===== src/rtl/miriscv_run_ctrl_if.sv =====
// ---------------------------------------------------------------------------
// miriscv_run_ctrl_if
//   Per-hart data-memory observation bus feeding the run controller.
//   Each hart contributes one request lane; address and data lanes are packed
//   with hart h occupying bits [32h+31:32h].
//
//   Signals
//     mem_req    NUM_HARTS    per-hart data memory request
//     mem_we     NUM_HARTS    per-hart write enable
//     mem_addr   32*NUM_HARTS per-hart byte address
//     mem_wdata  32*NUM_HARTS per-hart write data
//
//   Modports
//     master  driven by the cores (or a testbench standing in for them)
//     slave   observed by miriscv_run_ctrl
// ---------------------------------------------------------------------------
interface miriscv_run_ctrl_if #(
  parameter int unsigned NUM_HARTS = 1
) ();

  logic [NUM_HARTS-1:0]    mem_req;
  logic [NUM_HARTS-1:0]    mem_we;
  logic [32*NUM_HARTS-1:0] mem_addr;
  logic [32*NUM_HARTS-1:0] mem_wdata;

  modport master (
    output mem_req,
    output mem_we,
    output mem_addr,
    output mem_wdata
  );

  modport slave (
    input mem_req,
    input mem_we,
    input mem_addr,
    input mem_wdata
  );

endinterface


===== src/rtl/miriscv_run_ctrl.sv =====
// ---------------------------------------------------------------------------
// miriscv_run_ctrl
//   Run controller for miriscv_top regressions. Sequences the reset of one or
//   more cores, watches each hart for its store to the tohost word, enforces
//   a cycle watchdog and reports pass/fail together with an exit code.
//
//   Parameters
//     NUM_HARTS       number of monitored cores (>=1)
//     RST_CYCLES      core reset pulse length in cycles (>=1)
//     TIMEOUT_CYCLES  watchdog limit in RUN cycles; 0 disables the watchdog
//     TOHOST_ADDR     byte address of the tohost word
//     CNT_W           width of the RUN cycle counter
//
//   Ports
//     clk_i        clock, all logic on the rising edge
//     rst_i        synchronous reset, active-high
//     start_i      launch a run (honoured in IDLE and DONE only)
//     mem          per-hart memory observation bus (slave modport)
//     core_rst_o   active-high reset to each core (drives ~rst_n_i of hart h)
//     running_o    controller is in RUN
//     done_o       controller is in DONE
//     pass_o       run passed, valid with done_o
//     timeout_o    watchdog expired, valid with done_o
//     hart_done_o  hart h has written tohost during this run
//     exit_code_o  result code, valid with done_o
//     cycle_cnt_o  RUN cycles elapsed (saturating)
//
//   Build option
//     MIRISCV_RUN_CTRL_SIM_FINISH_EN  when defined, prints a one-line result
//     on the cycle done_o rises and calls $finish one cycle later (simulation
//     only). When undefined the block is fully synthesizable and DONE is held
//     until start_i or rst_i.
// ---------------------------------------------------------------------------
module miriscv_run_ctrl #(
  parameter int unsigned NUM_HARTS      = 1,
  parameter int unsigned RST_CYCLES     = 2,
  parameter int unsigned TIMEOUT_CYCLES = 200,
  parameter logic [31:0] TOHOST_ADDR    = 32'h0000_1000,
  parameter int unsigned CNT_W          = 32
) (
  input  logic                    clk_i,
  input  logic                    rst_i,
  input  logic                    start_i,
  miriscv_run_ctrl_if.slave       mem,
  output logic [NUM_HARTS-1:0]    core_rst_o,
  output logic                    running_o,
  output logic                    done_o,
  output logic                    pass_o,
  output logic                    timeout_o,
  output logic [NUM_HARTS-1:0]    hart_done_o,
  output logic [31:0]             exit_code_o,
  output logic [CNT_W-1:0]        cycle_cnt_o
);

  // -------------------------------------------------------------------------
  // Constants
  // -------------------------------------------------------------------------
  localparam int unsigned     RC_W      = (RST_CYCLES > 1) ? $clog2(RST_CYCLES) : 1;
  localparam logic [RC_W-1:0] RC_LAST   = RC_W'(RST_CYCLES - 1);
  localparam logic [CNT_W-1:0] TO_LAST  = CNT_W'(TIMEOUT_CYCLES - 1);
  localparam logic            WDOG_EN   = (TIMEOUT_CYCLES != 0);
  localparam logic [31:0]     CODE_PASS = 32'h1;

  typedef enum logic [1:0] {
    ST_IDLE,
    ST_RESET,
    ST_RUN,
    ST_DONE
  } state_e;

  // -------------------------------------------------------------------------
  // State
  // -------------------------------------------------------------------------
  state_e                      state_q;
  state_e                      state_d;
  logic [RC_W-1:0]             rst_cnt_q;
  logic [CNT_W-1:0]            cycle_cnt_q;
  logic [NUM_HARTS-1:0]        hart_done_q;
  logic [NUM_HARTS-1:0][31:0]  code_q;
  logic                        pass_q;
  logic                        timeout_q;
  logic [31:0]                 exit_code_q;

  // -------------------------------------------------------------------------
  // Combinational helpers
  // -------------------------------------------------------------------------
  logic [NUM_HARTS-1:0]        hit;
  logic [NUM_HARTS-1:0][31:0]  code_nxt;
  logic                        all_done;
  logic                        expire;
  logic                        enter_reset;
  logic [CNT_W-1:0]            cnt_inc;
  logic                        pass_nxt;
  logic [31:0]                 exit_nxt;

  // A tohost hit is a write to TOHOST_ADDR from a hart that has not yet
  // reported this run; only the first one per hart is captured.
  always_comb begin
    hit      = '0;
    code_nxt = code_q;
    for (int unsigned h = 0; h < NUM_HARTS; h++) begin
      hit[h] = (state_q == ST_RUN) && mem.mem_req[h] && mem.mem_we[h] &&
               (mem.mem_addr[32*h +: 32] == TOHOST_ADDR) && !hart_done_q[h];
      if (hit[h]) begin
        code_nxt[h] = mem.mem_wdata[32*h +: 32];
      end
    end
  end

  // Completion counts hits landing this cycle, so the final store moves the
  // FSM to DONE on the same edge that records it. Completion beats expiry.
  assign all_done = &(hart_done_q | hit);
  assign expire   = WDOG_EN && (cycle_cnt_q == TO_LAST) && !all_done;

  assign cnt_inc  = (&cycle_cnt_q) ? cycle_cnt_q : cycle_cnt_q + CNT_W'(1);

  // Verdict computed from the codes as they will be after this edge. The
  // loop walks from the highest hart down so the lowest failing hart wins.
  always_comb begin
    pass_nxt = !expire;
    exit_nxt = '0;
    for (int unsigned i = 0; i < NUM_HARTS; i++) begin
      if (code_nxt[NUM_HARTS-1-i] != CODE_PASS) begin
        pass_nxt = 1'b0;
        exit_nxt = code_nxt[NUM_HARTS-1-i];
      end
    end
    if (expire) begin
      exit_nxt = '1;
    end
  end

  // -------------------------------------------------------------------------
  // FSM
  // -------------------------------------------------------------------------
  always_ff @(posedge clk_i) begin
    if (rst_i) begin
      state_q <= ST_IDLE;
    end else begin
      state_q <= state_d;
    end
  end

  always_comb begin
    state_d = state_q;
    unique case (state_q)
      ST_IDLE:  if (start_i)                state_d = ST_RESET;
      ST_RESET: if (rst_cnt_q == RC_LAST)   state_d = ST_RUN;
      ST_RUN:   if (all_done || expire)     state_d = ST_DONE;
      ST_DONE:  if (start_i)                state_d = ST_RESET;
      default:                              state_d = ST_IDLE;
    endcase
  end

  assign enter_reset = (state_q != ST_RESET) && (state_d == ST_RESET);

  // -------------------------------------------------------------------------
  // Datapath
  // -------------------------------------------------------------------------
  always_ff @(posedge clk_i) begin
    if (rst_i) begin
      rst_cnt_q   <= '0;
      cycle_cnt_q <= '0;
      hart_done_q <= '0;
      code_q      <= '0;
      pass_q      <= 1'b0;
      timeout_q   <= 1'b0;
      exit_code_q <= '0;
    end else if (enter_reset) begin
      rst_cnt_q   <= '0;
      cycle_cnt_q <= '0;
      hart_done_q <= '0;
      code_q      <= '0;
      pass_q      <= 1'b0;
      timeout_q   <= 1'b0;
      exit_code_q <= '0;
    end else begin
      if ((state_q == ST_RESET) && (rst_cnt_q != RC_LAST)) begin
        rst_cnt_q <= rst_cnt_q + RC_W'(1);
      end
      if (state_q == ST_RUN) begin
        cycle_cnt_q <= cnt_inc;
        hart_done_q <= hart_done_q | hit;
        code_q      <= code_nxt;
        if (state_d == ST_DONE) begin
          pass_q      <= pass_nxt;
          timeout_q   <= expire;
          exit_code_q <= exit_nxt;
        end
      end
    end
  end

  // -------------------------------------------------------------------------
  // Outputs
  // -------------------------------------------------------------------------
  assign core_rst_o  = {NUM_HARTS{state_q != ST_RUN}};
  assign running_o   = (state_q == ST_RUN);
  assign done_o      = (state_q == ST_DONE);
  assign pass_o      = pass_q;
  assign timeout_o   = timeout_q;
  assign hart_done_o = hart_done_q;
  assign exit_code_o = exit_code_q;
  assign cycle_cnt_o = cycle_cnt_q;

  // -------------------------------------------------------------------------
  // Optional simulation end-of-run report
  // -------------------------------------------------------------------------
`ifdef MIRISCV_RUN_CTRL_SIM_FINISH_EN
  logic done_seen_q;
  logic finish_q;

  always_ff @(posedge clk_i) begin
    if (rst_i) begin
      done_seen_q <= 1'b0;
      finish_q    <= 1'b0;
    end else begin
      done_seen_q <= done_o;
      finish_q    <= done_o && !done_seen_q;
      if (done_o && !done_seen_q) begin
        $display("RUN_CTRL: %s code=%h cycles=%0d",
                 timeout_q ? "TIMEOUT" : (pass_q ? "PASS" : "FAIL"),
                 exit_code_q, cycle_cnt_q);
      end
      if (finish_q) begin
        $finish;
      end
    end
  end
`else
  // Synthesizable build: DONE is held until start_i or rst_i.
`endif

endmodule


===== src/flat_wrapper.sv =====
// flat-port wrapper written by rule: the top's interface ports become plain ports
module miriscv_run_ctrl_flat 
#(
  parameter int unsigned NUM_HARTS      = 1,
  parameter int unsigned RST_CYCLES     = 2,
  parameter int unsigned TIMEOUT_CYCLES = 200,
  parameter logic [31:0] TOHOST_ADDR    = 32'h0000_1000,
  parameter int unsigned CNT_W          = 32
)
  (clk_i, rst_i, start_i, core_rst_o, running_o, done_o, pass_o, timeout_o, hart_done_o, exit_code_o, cycle_cnt_o, mem_mem_req, mem_mem_we, mem_mem_addr, mem_mem_wdata);
  miriscv_run_ctrl_if #(.NUM_HARTS(NUM_HARTS)) mem_i ();
  input  logic clk_i;
  input  logic rst_i;
  input  logic start_i;
  output logic [NUM_HARTS-1:0] core_rst_o;
  output logic running_o;
  output logic done_o;
  output logic pass_o;
  output logic timeout_o;
  output logic [NUM_HARTS-1:0] hart_done_o;
  output logic [31:0] exit_code_o;
  output logic [CNT_W-1:0] cycle_cnt_o;
  input wire logic [$bits(mem_i.mem_req)-1:0] mem_mem_req;
  input wire logic [$bits(mem_i.mem_we)-1:0] mem_mem_we;
  input wire logic [$bits(mem_i.mem_addr)-1:0] mem_mem_addr;
  input wire logic [$bits(mem_i.mem_wdata)-1:0] mem_mem_wdata;
  assign mem_i.mem_req = mem_mem_req;
  assign mem_i.mem_we = mem_mem_we;
  assign mem_i.mem_addr = mem_mem_addr;
  assign mem_i.mem_wdata = mem_mem_wdata;
  miriscv_run_ctrl #(.NUM_HARTS(NUM_HARTS), .RST_CYCLES(RST_CYCLES), .TIMEOUT_CYCLES(TIMEOUT_CYCLES), .TOHOST_ADDR(TOHOST_ADDR), .CNT_W(CNT_W)) u_core (.clk_i(clk_i), .rst_i(rst_i), .start_i(start_i), .mem(mem_i), .core_rst_o(core_rst_o), .running_o(running_o), .done_o(done_o), .pass_o(pass_o), .timeout_o(timeout_o), .hart_done_o(hart_done_o), .exit_code_o(exit_code_o), .cycle_cnt_o(cycle_cnt_o));
endmodule

===== config.mk =====
export PLATFORM = ihp-sg13g2
export DESIGN_NAME = miriscv_run_ctrl_flat
export DESIGN_NICKNAME = d
export VERILOG_FILES = /design/src/rtl/miriscv_run_ctrl_if.sv /design/src/rtl/miriscv_run_ctrl.sv /design/src/flat_wrapper.sv
export SDC_FILE = /design/constraint.sdc
export NUM_CORES = 1
export LEC_CHECK = 0
export BUFFER_PORTS_ARGS = -buffer_cell sg13g2_buf_2
export CORE_MARGIN = 20
export CORE_UTILIZATION = 35
export DETAILED_ROUTE_END_ITERATION = 10
export PLACE_DENSITY_LB_ADDON = 0.05
export SYNTH_ARGS = -nofsm -noshare
export SYNTH_HDL_FRONTEND = slang
export SYNTH_SLANG_ARGS = --single-unit
export TNS_END_PERCENT = 20

===== constraint.sdc =====
create_clock -name clk_i -period 3.01 [get_ports clk_i]
set_clock_uncertainty 0.15 [all_clocks]
set_input_delay 0.301 -clock clk_i [delete_from_list [all_inputs] [get_ports clk_i]]
set_output_delay 0.301 -clock clk_i [all_outputs]
set_load 0.1 [all_outputs]

# [Word-level counts from Yosys, hierarchy flattened]
# Index checks and enable logic that the tools add are counted.
[totals] elab_cells=48 in_bits=69 regBits=102 output_inout_bits=70
[op_classes] eq_ne=10 reduce_logical=17 muxes=8 addsub=2 bitwise_logic=3
[ops] cell="$mux 32" n=3
[ops] cell="$add 32x1->32 const B" n=1
[ops] cell="$eq 32x13->1 const B" n=1
[ops] cell="$eq 32x8->1 const B" n=1
[ops] cell="$ne 32x1->1 const B" n=1
[ops] cell="$reduce_and 32->1" n=1
[ops] cell="$logic_and 1x1->1" n=7
[ops] cell="$eq 2x2->1 const B" n=3
[ops] cell="$mux 2" n=3
[ops] cell="$pmux 2 s3" n=1
[ops] cell="$eq 2x1->1 const B" n=2
[ops] cell="$reduce_and 2->1" n=2
[ops] cell="$reduce_or 2->1" n=2
[ops] cell="$logic_not 1->1" n=3
[ops] cell="$logic_not 2->1" n=1
[ops] cell="$ne 2x1->1 const B" n=1
[ops] cell="$ne 2x2->1 const B" n=1
[ops] cell="$not 1->1" n=2
[ops] cell="$add 1x1->1 const B" n=1
[ops] cell="$logic_or 1x1->1" n=1
[ops] cell="$mux 1" n=1
[ops] cell="$or 1x1->1" n=1

# [Depth between registers and ports, before layout]
# Gate-level depths: netlist of run 1.
[depth] word_depth=14 mapped_depth=10 depth_no_buf=7

# [Worst setup path before layout of run 1]
# Ideal clock, no wire load.
[synth_timing] kind="reg2reg" from="register u_core.cycle_cnt_q[0] (netlist: u_core.cycle_cnt_o[0])" to="register u_core.cycle_cnt_q[26] (netlist: u_core.cycle_cnt_o[26])" synth_period_minus_slack_ns=1.875 setup_ns=0.122 n_path_buf=1 stages_incl_launch_ff=8 required_time_ns=2.738 t_arrival_ns=1.602 slack_ns=1.135 cell_sequence="dfrbpq_1 -> nand3_1 -> or4_1 -> nor3_2 -> nand3_1 -> buf_4 -> nor3_2 -> mux2_1"
[synth_via] elab_chain_len=8 word_cells_on_any_way=12 cone_classes="add/sub: 1; eq/ne: 2; mux: 2; bitwise: 1; reduce/logical: 6"
[synth_rtl] element="start: declaration" line="miriscv_run_ctrl.sv:77" rtl="logic [CNT_W-1:0] cycle_cnt_q;"
[synth_rtl] element="start signal: assignment" line="miriscv_run_ctrl.sv:182" rtl="cycle_cnt_q <= cnt_inc;"
[synth_rtl] element="$eq 32x8->1" line="miriscv_run_ctrl.sv:113" rtl="assign expire = WDOG_EN && (cycle_cnt_q == TO_LAST) && !all_done;"
[synth_rtl] element="$logic_and 1x1->1" line="miriscv_run_ctrl.sv:113"
[synth_rtl] element="$logic_or 1x1->1" line="miriscv_run_ctrl.sv:149" rtl="ST_RUN: if (all_done || expire) state_d = ST_DONE;"
[synth_rtl] element="$mux 2" line="miriscv_run_ctrl.sv:149"
[synth_rtl] element="$pmux 2 s3" line="miriscv_run_ctrl.sv:146" rtl="unique case (state_q)"
[synth_rtl] element="$eq 2x1->1" line="miriscv_run_ctrl.sv:155" rtl="assign enter_reset = (state_q != ST_RESET) && (state_d == ST_RESET);"
[synth_rtl] element="$logic_and 1x1->1" line="miriscv_run_ctrl.sv:155"
[synth_rtl] element="$reduce_or 2->1 (no line)"
# Parallel ways exist; a longest one is shown, timed or not.
# A chain may end at the register's enable or synchronous reset.

# [Worst setup path in the final report of run 1]
[layout_timing] from="register u_core.state_q[0]" to="output port running_o"
[layout_via] elab_chain_len=1
[layout_rtl] element="start: declaration" line="miriscv_run_ctrl.sv:74" rtl="state_e state_q;"
[layout_rtl] element="start signal: assignment" line="miriscv_run_ctrl.sv:140" rtl="state_q <= state_d;"
[layout_rtl] element="$eq 2x2->1" line="miriscv_run_ctrl.sv:198" rtl="assign running_o = (state_q == ST_RUN);"
[layout_rtl] element="end: declaration" line="flat_wrapper.sv:16" rtl="output logic running_o;"
# No other way between the ends.

==> results of run 1 <==
==> final timing paths <==
kind                                       startpoint                             endpoint  slack [ns]  cells past startpoint
hold / removal                       mem_mem_wdata[3]        u_core.code_q[3]$_SDFFE_PP0P_        0.08                      3
setup reg to reg         u_core.state_q[0]$_SDFF_PP0_  u_core.exit_code_o[22]$_SDFFE_PP0P_        0.68                     10
hold reg to reg   u_core.exit_code_o[15]$_SDFFE_PP0P_  u_core.exit_code_o[15]$_SDFFE_PP0P_        0.14                      2
setup / recovery         u_core.state_q[0]$_SDFF_PP0_                            running_o        0.66                      6
==> power groups by stage <==
stage / Combinational [mW] / Sequential [mW] / Clock [mW]
2_1_floorplan: 0.0491 / 1.86 / 0
3_3_place_gp: 0.103 / 1.86 / 0
3_5_place_dp: 0.104 / 1.86 / 0
4_1_cts: 0.105 / 1.84 / 1.25
5_1_grt: 0.118 / 1.84 / 1.30
6_report: 0.106 / 1.84 / 1.22
==> per-layer routing <==
| layer | GRT usage [%] | vias up | wire, um |
|---|---|---|---|
| Metal1 | - | 2446 | - |
| Metal2 | 17.9 | 2066 | 12500 |
| Metal3 | 11.5 | 49 | 10400 |
| Metal4 | 0.0403 | 2 | 305 |
| Metal5 | 0 | - | 6 |
==> registers in the layout, indices dropped and copies added (netlist names) <==
| signal | cells |
|---|---|
| u_core.code_q | 32 |
| u_core.cycle_cnt_o | 32 |
| u_core.exit_code_o | 32 |
| u_core.hart_done_o | 1 |
| u_core.pass_o | 1 |
| u_core.rst_cnt_q | 1 |
| u_core.state_q | 2 |
| u_core.timeout_o | 1 |
==> layout make-up <==
cell class / instances / area (um^2)
clock inverters: 10 / 54.4
clock buffers: 17 / 749
inverters: 12 / 65.3
multi-input cells: 384 / 4400
flip-flops and latches: 102 / 5000
tie cells: 102 / 740
fillers: 1744 / 15500
repair buffers: 182 / 1580
==> synthesized netlist by cell type (16+ instances only) <==
| cell type | count | area share [%] |
|---|---|---|
| and2_1 | 39 | 3.5 |
| dfrbpq_1 | 102 | 50 |
| nand3_1 | 16 | 1.4 |
| nor3_1 | 43 | 3.9 |
| nor3_2 | 33 | 5.4 |
| a21oi_2 | 29 | 4.2 |
| nand4_1 | 20 | 2.2 |
| nand2_1 | 21 | 1.5 |
| a21oi_1 | 18 | 1.6 |
| mux2_1 | 33 | 6.0 |
| nor4_1 | 30 | 3.3 |
| buf_1 | 17 | 1.2 |
| nor2_1 | 34 | 2.5 |
==> cell families after synthesis <==
logic type | Yosys count | synth area share, %
simple gates | 269 | 27.9
flops | 102 | 49.9
mux | 33 | 5.98
compound gates | 66 | 7.74
buf+inv | 52 | 6.09
other cells | 1 | 0.0725
xor+xnor | 16 | 2.32
==> tightest hold or removal path: stages <==
cell     delay [ns]
buf_2          0.07
nand2_1        0.05
a21oi_1        0.06
==> stage by stage <==
step                instance area [um^2]  util, %
floorplan                          10700        -
global placement                   11800     41.9
detailed placement                 11800     41.9
CTS                                12600     44.8
global route                       12600     44.8
finish                             12600     44.8
==> results.ini, run 1 <==
[status]
outcome = finished with violations
failed_checks = max-fanout violations

[power]
p_seq_share_pct = 58.1
sw_frac_of_total_pct = 15.4
p_per_area_mw_per_mm2 = 251
clockPowerShare_pct = 38.6
internal_power_mw = 2.68
peakVddDrop_mv = 5.35
p_leak_nw = 1020
comb_power_share_pct = 3.3
switchingPower_mw = 0.487
p_total_mw = 3.17

[grt]
grt_pass1_vias = 4928
grt.total_usage_pct = 7.18
grt_max_degree = 17
grt_pass1_wl_um = 35500
antenna_found_initial = 0
grt_remaining_overflow = 0

[clocking]
post-cts-setup-buffers = 0
clk_pin_slew_ns = 0.03
cts-root-buf = buf_8
ctsLongestPathBuffers = 2
clk_latency_ns = 0.30
htreeDepth = 4
cts_buffers = 17
tritoncts = done
postCtsResizedCells = 0
cts_sinks = 102
cts_hold_buf = 1

[worst_hold_path]
hold_path.class = in -> reg

[sta]
slew_viol_final = 0
finalSetupTns_ns = 0
max_freq_mhz = 426
hold_slack_ns = 0.0770
period_needed_ns = 2.35
fanout_violations = 1
finalWorstSetupSlack_ns = 0.660
worst_pin_slew_ns = 0.328
relSlewSlack_pct = 86.9
setup_viol = 0
grt_setup_unrepaired = no
finalHoldViolCount = 0
min_period_over_period_pct = 78.1

[place]
place.gp.congestion = 0.595
dp_hpwl_um = 18900
port_buffers = 138
placed_cells = 781
dpl_worst_slack_ns = 0.647

[floorplanning]
dieArea_mm2 = 0.0437
start_util_pct = 35.6
boundaryPins = 139
core_mm2 = 0.0281
die_y_um = 209
n_tap_cell = 0
chipWidth_um = 209
row_count = 44

[drt]
drtPass1Iterations = 4
post_drt_wl_per_cell_um = 28.8
drt_iter0_markers = 164
ant_nets = 0
vias = 4563
wl_um = 23300
route.detailed.drc = 0
vias_per_cell = 5.64

[final_layout]
fin_nets = 870
area_delta_synth_final_pct = 25.7
drive_gt1_share_pct = 27.3
antennaDiodeCount = 0
layout_common_cells = buf_2, dfrbpq_1, tiehi
final_common_cell = buf_2
final_cells = 809

[setup_path]
cp_common_cell = buf_1
critical_path_class = reg -> out
worstPathRequired_ns = 2.56
crit_arrival_ns = 1.90
crit_path_max_incr_delay_ns = 0.29
endpoint_kind = output port
worst-path-buf-inv = 5
cpMaxStageDelayCell = buf_2
worstSetupStartpointType = register
path_max_fanout = 8
crit_family = buffers and inverters
cp_cell_sequence = nand2b_1 > inv_1 > buf_1 > buf_1 > buf_1 > buf_2

[synth]
syn_area_per_cell_um2 = 18.6
ys_ff_latch = 102
ys_warn_count = 1
synth_cells = 539
synth_cell_types = 34
postSynth.topFlopCell = dfrbpq_1
ys_seq_area_share_pct = 49.9
syn_area_mm2 = 0.0100

[flow_run]
max-cap-violations = 0

Power figures use the tool's default switching activity.
==> inputs of run 2 (changes only) <==
--- a/config.mk
+++ b/config.mk
@@ -5,6 +5,7 @@
 export SDC_FILE = /design/constraint.sdc
 export NUM_CORES = 1
 export LEC_CHECK = 0
+export ABC_AREA = 1
 export BUFFER_PORTS_ARGS = -buffer_cell sg13g2_buf_2
 export CORE_MARGIN = 20
 export CORE_UTILIZATION = 35
==> constraint.sdc (replaced) <==
create_clock -name clk_i -period 2.3 [get_ports clk_i]
set_clock_uncertainty 0.15 [all_clocks]
set_input_delay 0.23 -clock clk_i [delete_from_list [all_inputs] [get_ports clk_i]]
set_output_delay 0.23 -clock clk_i [all_outputs]
set_load 0.1 [all_outputs]
==> run 2 against run 1 <==
The run still ends with max-fanout violations unresolved. Critical path depth rose by 8. Largest cell class unchanged. Register-to-register slack got worse by 0.51 ns. Flip-flop and latch count did not move. Synthesized cell count rose by 25%. Global-route usage rose by 0.10 points. Combinational power rose by 59%. First-iteration DRC count fell by 4.3%. Die area fell by 0.66%. Cell count rose by 23%. Clock power rose by 34%.
==> results.ini, run 2 <==
[status]
outcome = finished with violations
failed_checks = max-fanout violations

[synth]
synth_cell_types = 29
synth_top_area_share_pct = 50.3
synth_commonest_cells = nor2_1, dfrbpq_1, nand2_1
synth_cells = 674
yosysMostFrequentCell = nor2_1
postSynth.topFlopCell = dfrbpq_1
ys_top_cells_by_area = dfrbpq_1, nor2_1, a21oi_1, nand2_1, inv_1
ys_warn_count = 1
syn_area_mm2 = 0.00993
synth_area_leader_cell = dfrbpq_1
syn_area_per_cell_um2 = 14.7
ys_seq_area_share_pct = 50.3
ys_ff_latch = 102

[clocking]
cts_buffers = 17
clk_latency_ns = 0.30
cts_sinks = 102
htreeDepth = 4
cts-root-buf = buf_8
tritoncts = done
clk_pin_slew_ns = 0.03
ctsLongestPathBuffers = 2

[setup_path]
crit_arrival_ns = 2.15
critical_path_class = reg -> reg
cp_cell_sequence = nand2_2 > nor3_2 > nand4_1 > nor3_2 > nand4_1 > nor3_2 > nand4_1 > nor3_2 > nand4_1 > buf_2 > nand2_2 > buf_8 > nand2_2 > a21oi_1
r2r_cells = 14
crit_path_max_incr_delay_ns = 0.21
cpMaxStageDelayCell = dfrbpq_2
worstSetupStartpointType = register
endpoint_kind = register
worstPathRequired_ns = 2.32
path_max_fanout = 6

[sta]
max_freq_mhz = 470
setup_viol = 0
worst_pin_slew_ns = 0.246
hold_slack_ns = 0.0427
period_needed_ns = 2.13
min_period_over_period_pct = 92.6
finalHoldViolCount = 0
fanout_violations = 1
finalWorstSetupSlack_ns = 0.171
relSlewSlack_pct = 90.2
slew_viol_final = 0

[grt]
grt.total_usage_pct = 7.29
antenna_found_initial = 0
grt_max_degree = 17
grt_pass1_vias = 5425
grt_remaining_overflow = 0
grt_pass1_wl_um = 35600

[power]
p_leak_nw = 923
peakVddDrop_mv = 6.84
p_per_area_mw_per_mm2 = 319
p_total_mw = 4.21

[final_layout]
layout_common_cells = buf_2, nor2_1, tiehi
antennaDiodeCount = 0
final_common_cell = buf_2
final_cells = 996
multiInputGateArea_mm2 = 0.00421
final_cell_area_mm2 = 0.0132
fin_nets = 1052
area_delta_synth_final_pct = 32.6
drive_gt1_share_pct = 21.4
seqCellArea_mm2 = 0.00501
n_fill_cell = 1751

[floorplanning]
boundaryPins = 139
core_mm2 = 0.0273
n_tap_cell = 0
start_util_pct = 36.4
dieArea_mm2 = 0.0435
row_count = 43
chipWidth_um = 208
die_y_um = 208

[worst_hold_path]
hold_path.class = in -> reg
whs_path_depth = 3

[drt]
wl_um = 23500
ant_nets = 0
vias_per_cell = 5.05
drtPass1Iterations = 4
wl_metal4_um = 210
post_drt_wl_per_cell_um = 23.6
wl_metal2_um = 11600
drt_iter0_markers = 157
route.detailed.drc = 0
wl_metal3_um = 11700
vias = 5025

[flow_run]
max-cap-violations = 0

[place]
place.gp.congestion = 0.515
placed_cells = 953
port_buffers = 138
place_area_mm2 = 0.0122
dp_hpwl_um = 19400
dpl_worst_slack_ns = 0.119

-- run 2: cell types whose count changed after synthesis, moves of 22 or more --
cell | before | now
a21oi_1 | 18 | 74
a21oi_2 | 29 | 7
and2_1 | 39 | 2
inv_1 | 12 | 66
mux2_1 | 33 | 6
nand2_1 | 21 | 76
nand3_1 | 16 | 39
nor2_1 | 34 | 113
nor2b_1 | 4 | 31
nor3_1 | 43 | 15
nor3_2 | 33 | 4
-- run 2: what timing repair did --
action | in CTS | in global routing
setup buffers | 0 | 10
hold buffers | 1 | 0
resized for setup | 0 | 5
setup endpoints to repair | 0 | 30
hold endpoints to repair | 2 | 0
-- run 2: cell families (layout without fill, tap and decap cells) --
kind of cell              Yosys count  in the layout  synth area share [%]
muxes                               6              6                  1.10
AOI/OAI and AO/OA                 112            112                  10.8
xor gates and xnor gates            8              8                  1.17
buffers and inverters             103            324                  7.45
and+or+nand+nor                   342            342                  29.1
DFF                               102            102                  50.3
other                               1            102                0.0731
-- run 2: area by class of cell --
cell class                      count  area share (%)
Timing Repair Buffer              224            15.1
Clock buffer                       22            5.97
Inverter                           68            2.84
Tie cell                          102            5.62
Multi-Input combinational cell    468            32.0
Clock inverter                     10           0.413
Sequential cell                   102            38.1
-- run 2: final timing paths --
kind,slack (ns),start,endpoint
worst min-delay path,0.04,mem_mem_wdata[8],u_core.code_q[8]$_SDFFE_PP0P_
worst max-delay path,0.17,u_core.cycle_cnt_o[1]$_SDFFE_PP0P_,u_core.cycle_cnt_o[27]$_SDFFE_PP0P_
worst min register to register,0.15,u_core.cycle_cnt_o[0]$_SDFFE_PP0P_,u_core.cycle_cnt_o[0]$_SDFFE_PP0P_
worst max register to register,0.17,u_core.cycle_cnt_o[1]$_SDFFE_PP0P_,u_core.cycle_cnt_o[27]$_SDFFE_PP0P_
-- run 2: per-layer routing --
metal | share of wire (%) | global-route usage [%]
Metal5 | 0 | 0
Metal4 | 0.89 | 0
Metal3 | 50 | 13.0
Metal2 | 49 | 16.5
-- run 2: per-stage QoR --
stage	TNS, ns	utilization (%)
after CTS	0	47.9
after global routing	-0.0350	48.2
final	0	48.2
after global placement	0	44.7
after detailed placement	0	44.7
after floorplan	-2.74	-
-- run 2: where the power goes --
group	total, mW	switching, mW	internal, mW
combinational	0.169	0.102	0.0664
sequential	2.41	0.00315	2.41
clock	1.63	0.547	1.08
total	4.21	0.652	3.55
-- run 2: critical path: cells and delay by family, from the launching register on --
| family | cells | cell delay [ns] |
|---|---|---|
| AO/OA/AOI/OAI | 1 | 0.08 |
| buffers and inverters | 2 | 0.24 |
| AND/OR/NAND/NOR | 11 | 1.33 |
| flip-flops | 1 | 0.21 |
==> inputs of run 3 (changes only) <==
--- a/config.mk
+++ b/config.mk
@@ -10,7 +10,6 @@
 export CORE_MARGIN = 20
 export CORE_UTILIZATION = 35
 export DETAILED_ROUTE_END_ITERATION = 10
-export PLACE_DENSITY_LB_ADDON = 0.05
 export SYNTH_ARGS = -nofsm -noshare
 export SYNTH_HDL_FRONTEND = slang
 export SYNTH_SLANG_ARGS = --single-unit
==> run 3 against run 2 <==
The flow still finishes with violations (max-fanout violations). Die area is the same. Cell count rose by 1.0%. Critical endpoint is now u_core.cycle_cnt_o[2]$_SDFFE_PP0P_. First-iteration DRC count up 3.8%. Global-route usage down 0.24 points. Power rose by 0.30%. Count of clock-buffer cells in the layout did not move. Flip-flop and latch count is the same. Largest power group unchanged.
==> results.ini, run 3 (synthesis results as in run 2) <==
[clocking]
htreeDepth = 4
ctsLongestPathBuffers = 2
clk_latency_ns = 0.30
cts_sinks = 102
clk_pin_slew_ns = 0.03
tritoncts = done
cts_buffers = 17
cts-root-buf = buf_8

[final_layout]
layout_common_cells = buf_2, nor2_1, tiehi
drive_gt1_share_pct = 25.3
final_cells = 1006
final_cell_area_mm2 = 0.0134
final_util_pct = 49.2
area_delta_synth_final_pct = 35.4
antennaDiodeCount = 0
n_fill_cell = 1652
final_common_cell = buf_2
fin_nets = 1062

[status]
outcome = finished with violations
failed_checks = max-fanout violations

[grt]
grt_remaining_overflow = 0
grt_pass1_vias = 5191
metal2_usage_pct = 17.7
use_metal4_pct = 0.0103
grt_pass1_wl_um = 34300
grt_max_degree = 17
antenna_found_initial = 0
busiest_layer = Metal2
grt.total_usage_pct = 7.05
use_metal3_pct = 11.2

[floorplanning]
die_y_um = 208
start_util_pct = 36.4
core_mm2 = 0.0273
row_count = 43
chipWidth_um = 208
n_tap_cell = 0
boundaryPins = 139
dieArea_mm2 = 0.0435

[flow_run]
max-cap-violations = 0

[worst_hold_path]
hold_path.class = in -> reg
whs_path_depth = 4
min_to = u_core.code_q[28]$_SDFFE_PP0P_
holdCritStartpoint = mem_mem_wdata[28]

[sta]
min_period_over_period_pct = 95.8
finalHoldViolCount = 0
setup_viol = 0
relSlewSlack_pct = 90.7
hold_slack_ns = 0.0568
grt_setup_unrepaired = yes
max_freq_mhz = 454
period_needed_ns = 2.20
slew_viol_final = 0
fanout_violations = 1
worst_pin_slew_ns = 0.233

[place]
place.gp.congestion = 0.516
port_buffers = 138
dp_hpwl_um = 18800
place_area_mm2 = 0.0122
placed_cells = 953

[drt]
wl_metal3_um = 9910
post_drt_wl_per_cell_um = 23.1
ant_nets = 0
wl_metal2_um = 13200
vias_per_cell = 5.02
wl_um = 23200
vias = 5055
route.detailed.drc = 0
drtPass1Iterations = 4
wl_metal4_um = 166
drt_iter0_markers = 163

[setup_path]
crit_arrival_ns = 2.24
path_max_fanout = 6
r2r_slack_ns = 0.1
endpoint_kind = register
r2r-start = u_core.cycle_cnt_o[0]$_SDFFE_PP0P_
critical_path_class = reg -> reg
regToRegEndpoint = u_core.cycle_cnt_o[2]$_SDFFE_PP0P_
r2r_cells = 15
worstSetupStartpointType = register
worstPathRequired_ns = 2.33

[power]
p_leak_nw = 928
peakVddDrop_mv = 8.14
p_per_area_mw_per_mm2 = 314

[run 3: routing by layer]
| metal | part of all wire (%) | vias to the layer above |
|---|---|---|
| Metal5 | 0 | - |
| Metal4 | 0.71 | 0 |
| Metal3 | 43 | 45 |
| Metal2 | 57 | 2166 |
| Metal1 | - | 2844 |
[run 3: cell type report]
cell class | count | area, um^2 | share of cell area [%]
Clock buffer | 22 | 786 | 5.84
Clock inverter | 10 | 54.4 | 0.405
Sequential cell | 102 | 5010 | 37.3
Timing Repair Buffer | 234 | 2150 | 16.0
Inverter | 68 | 374 | 2.78
Tie cell | 102 | 740 | 5.51
Multi-Input combinational cell | 468 | 4330 | 32.2
[run 3: worst max-delay path: stages, from the launching register on]
cell      delay (ns)
dfrbpq_2        0.21
nand2_2         0.08
nor3_2          0.11
nand4_1         0.19
nor3_2          0.13
nand4_1         0.16
nor3_2          0.15
nand4_1         0.19
nor3_2          0.13
nand4_1         0.11
buf_2           0.12
nand2_2         0.11
buf_8           0.12
nand2_2         0.05
nand2_2         0.04
nor2_2          0.04
[run 3: what timing repair did]
action / in CTS / in global routing
gates resized for setup: 1 / 54
setup endpoints to repair: 1 / 46
pin swaps: 0 / 16
hold buffers: 2 / 0
endpoints found under the hold margin: 3 / 0
setup buffers: 0 / 20
[run 3: worst max-delay path by stage]
stage                     slack, ns                                start                                  end  cells after the start
after floorplan               -0.13   u_core.cycle_cnt_o[1]$_SDFFE_PP0P_  u_core.cycle_cnt_o[11]$_SDFFE_PP0P_                     14
after global placement         0.08                      mem_mem_addr[4]   u_core.exit_code_o[0]$_SDFFE_PP0P_                     15
after detailed placement       0.07                      mem_mem_addr[4]   u_core.exit_code_o[0]$_SDFFE_PP0P_                     15
after CTS                      0.06  u_core.cycle_cnt_o[21]$_SDFFE_PP0P_   u_core.exit_code_o[2]$_SDFFE_PP0P_                     13
after global routing           -0.1   u_core.cycle_cnt_o[0]$_SDFFE_PP0P_   u_core.cycle_cnt_o[2]$_SDFFE_PP0P_                     15
final                           0.1   u_core.cycle_cnt_o[0]$_SDFFE_PP0P_   u_core.cycle_cnt_o[2]$_SDFFE_PP0P_                     15
[run 3: where the power goes]
group          switching (mW)  internal (mW)
Clock                   0.548           1.08
Combinational           0.110         0.0700
Sequential            0.00323           2.41
Total                   0.661           3.56
[run 3: stage by stage]
| stage | power (mW) | setup slack, ns | TNS (ns) |
|---|---|---|---|
| 4_1_cts | 4.24 | 0.0585 | 0 |
| 2_1_floorplan | 2.52 | -0.130 | -2.74 |
| 3_5_place_dp | 2.60 | 0.0654 | 0 |
| 5_1_grt | 4.34 | -0.0967 | -2.19 |
| 6_report | 4.22 | 0.0964 | 0 |
| 3_3_place_gp | 2.60 | 0.0766 | 0 |
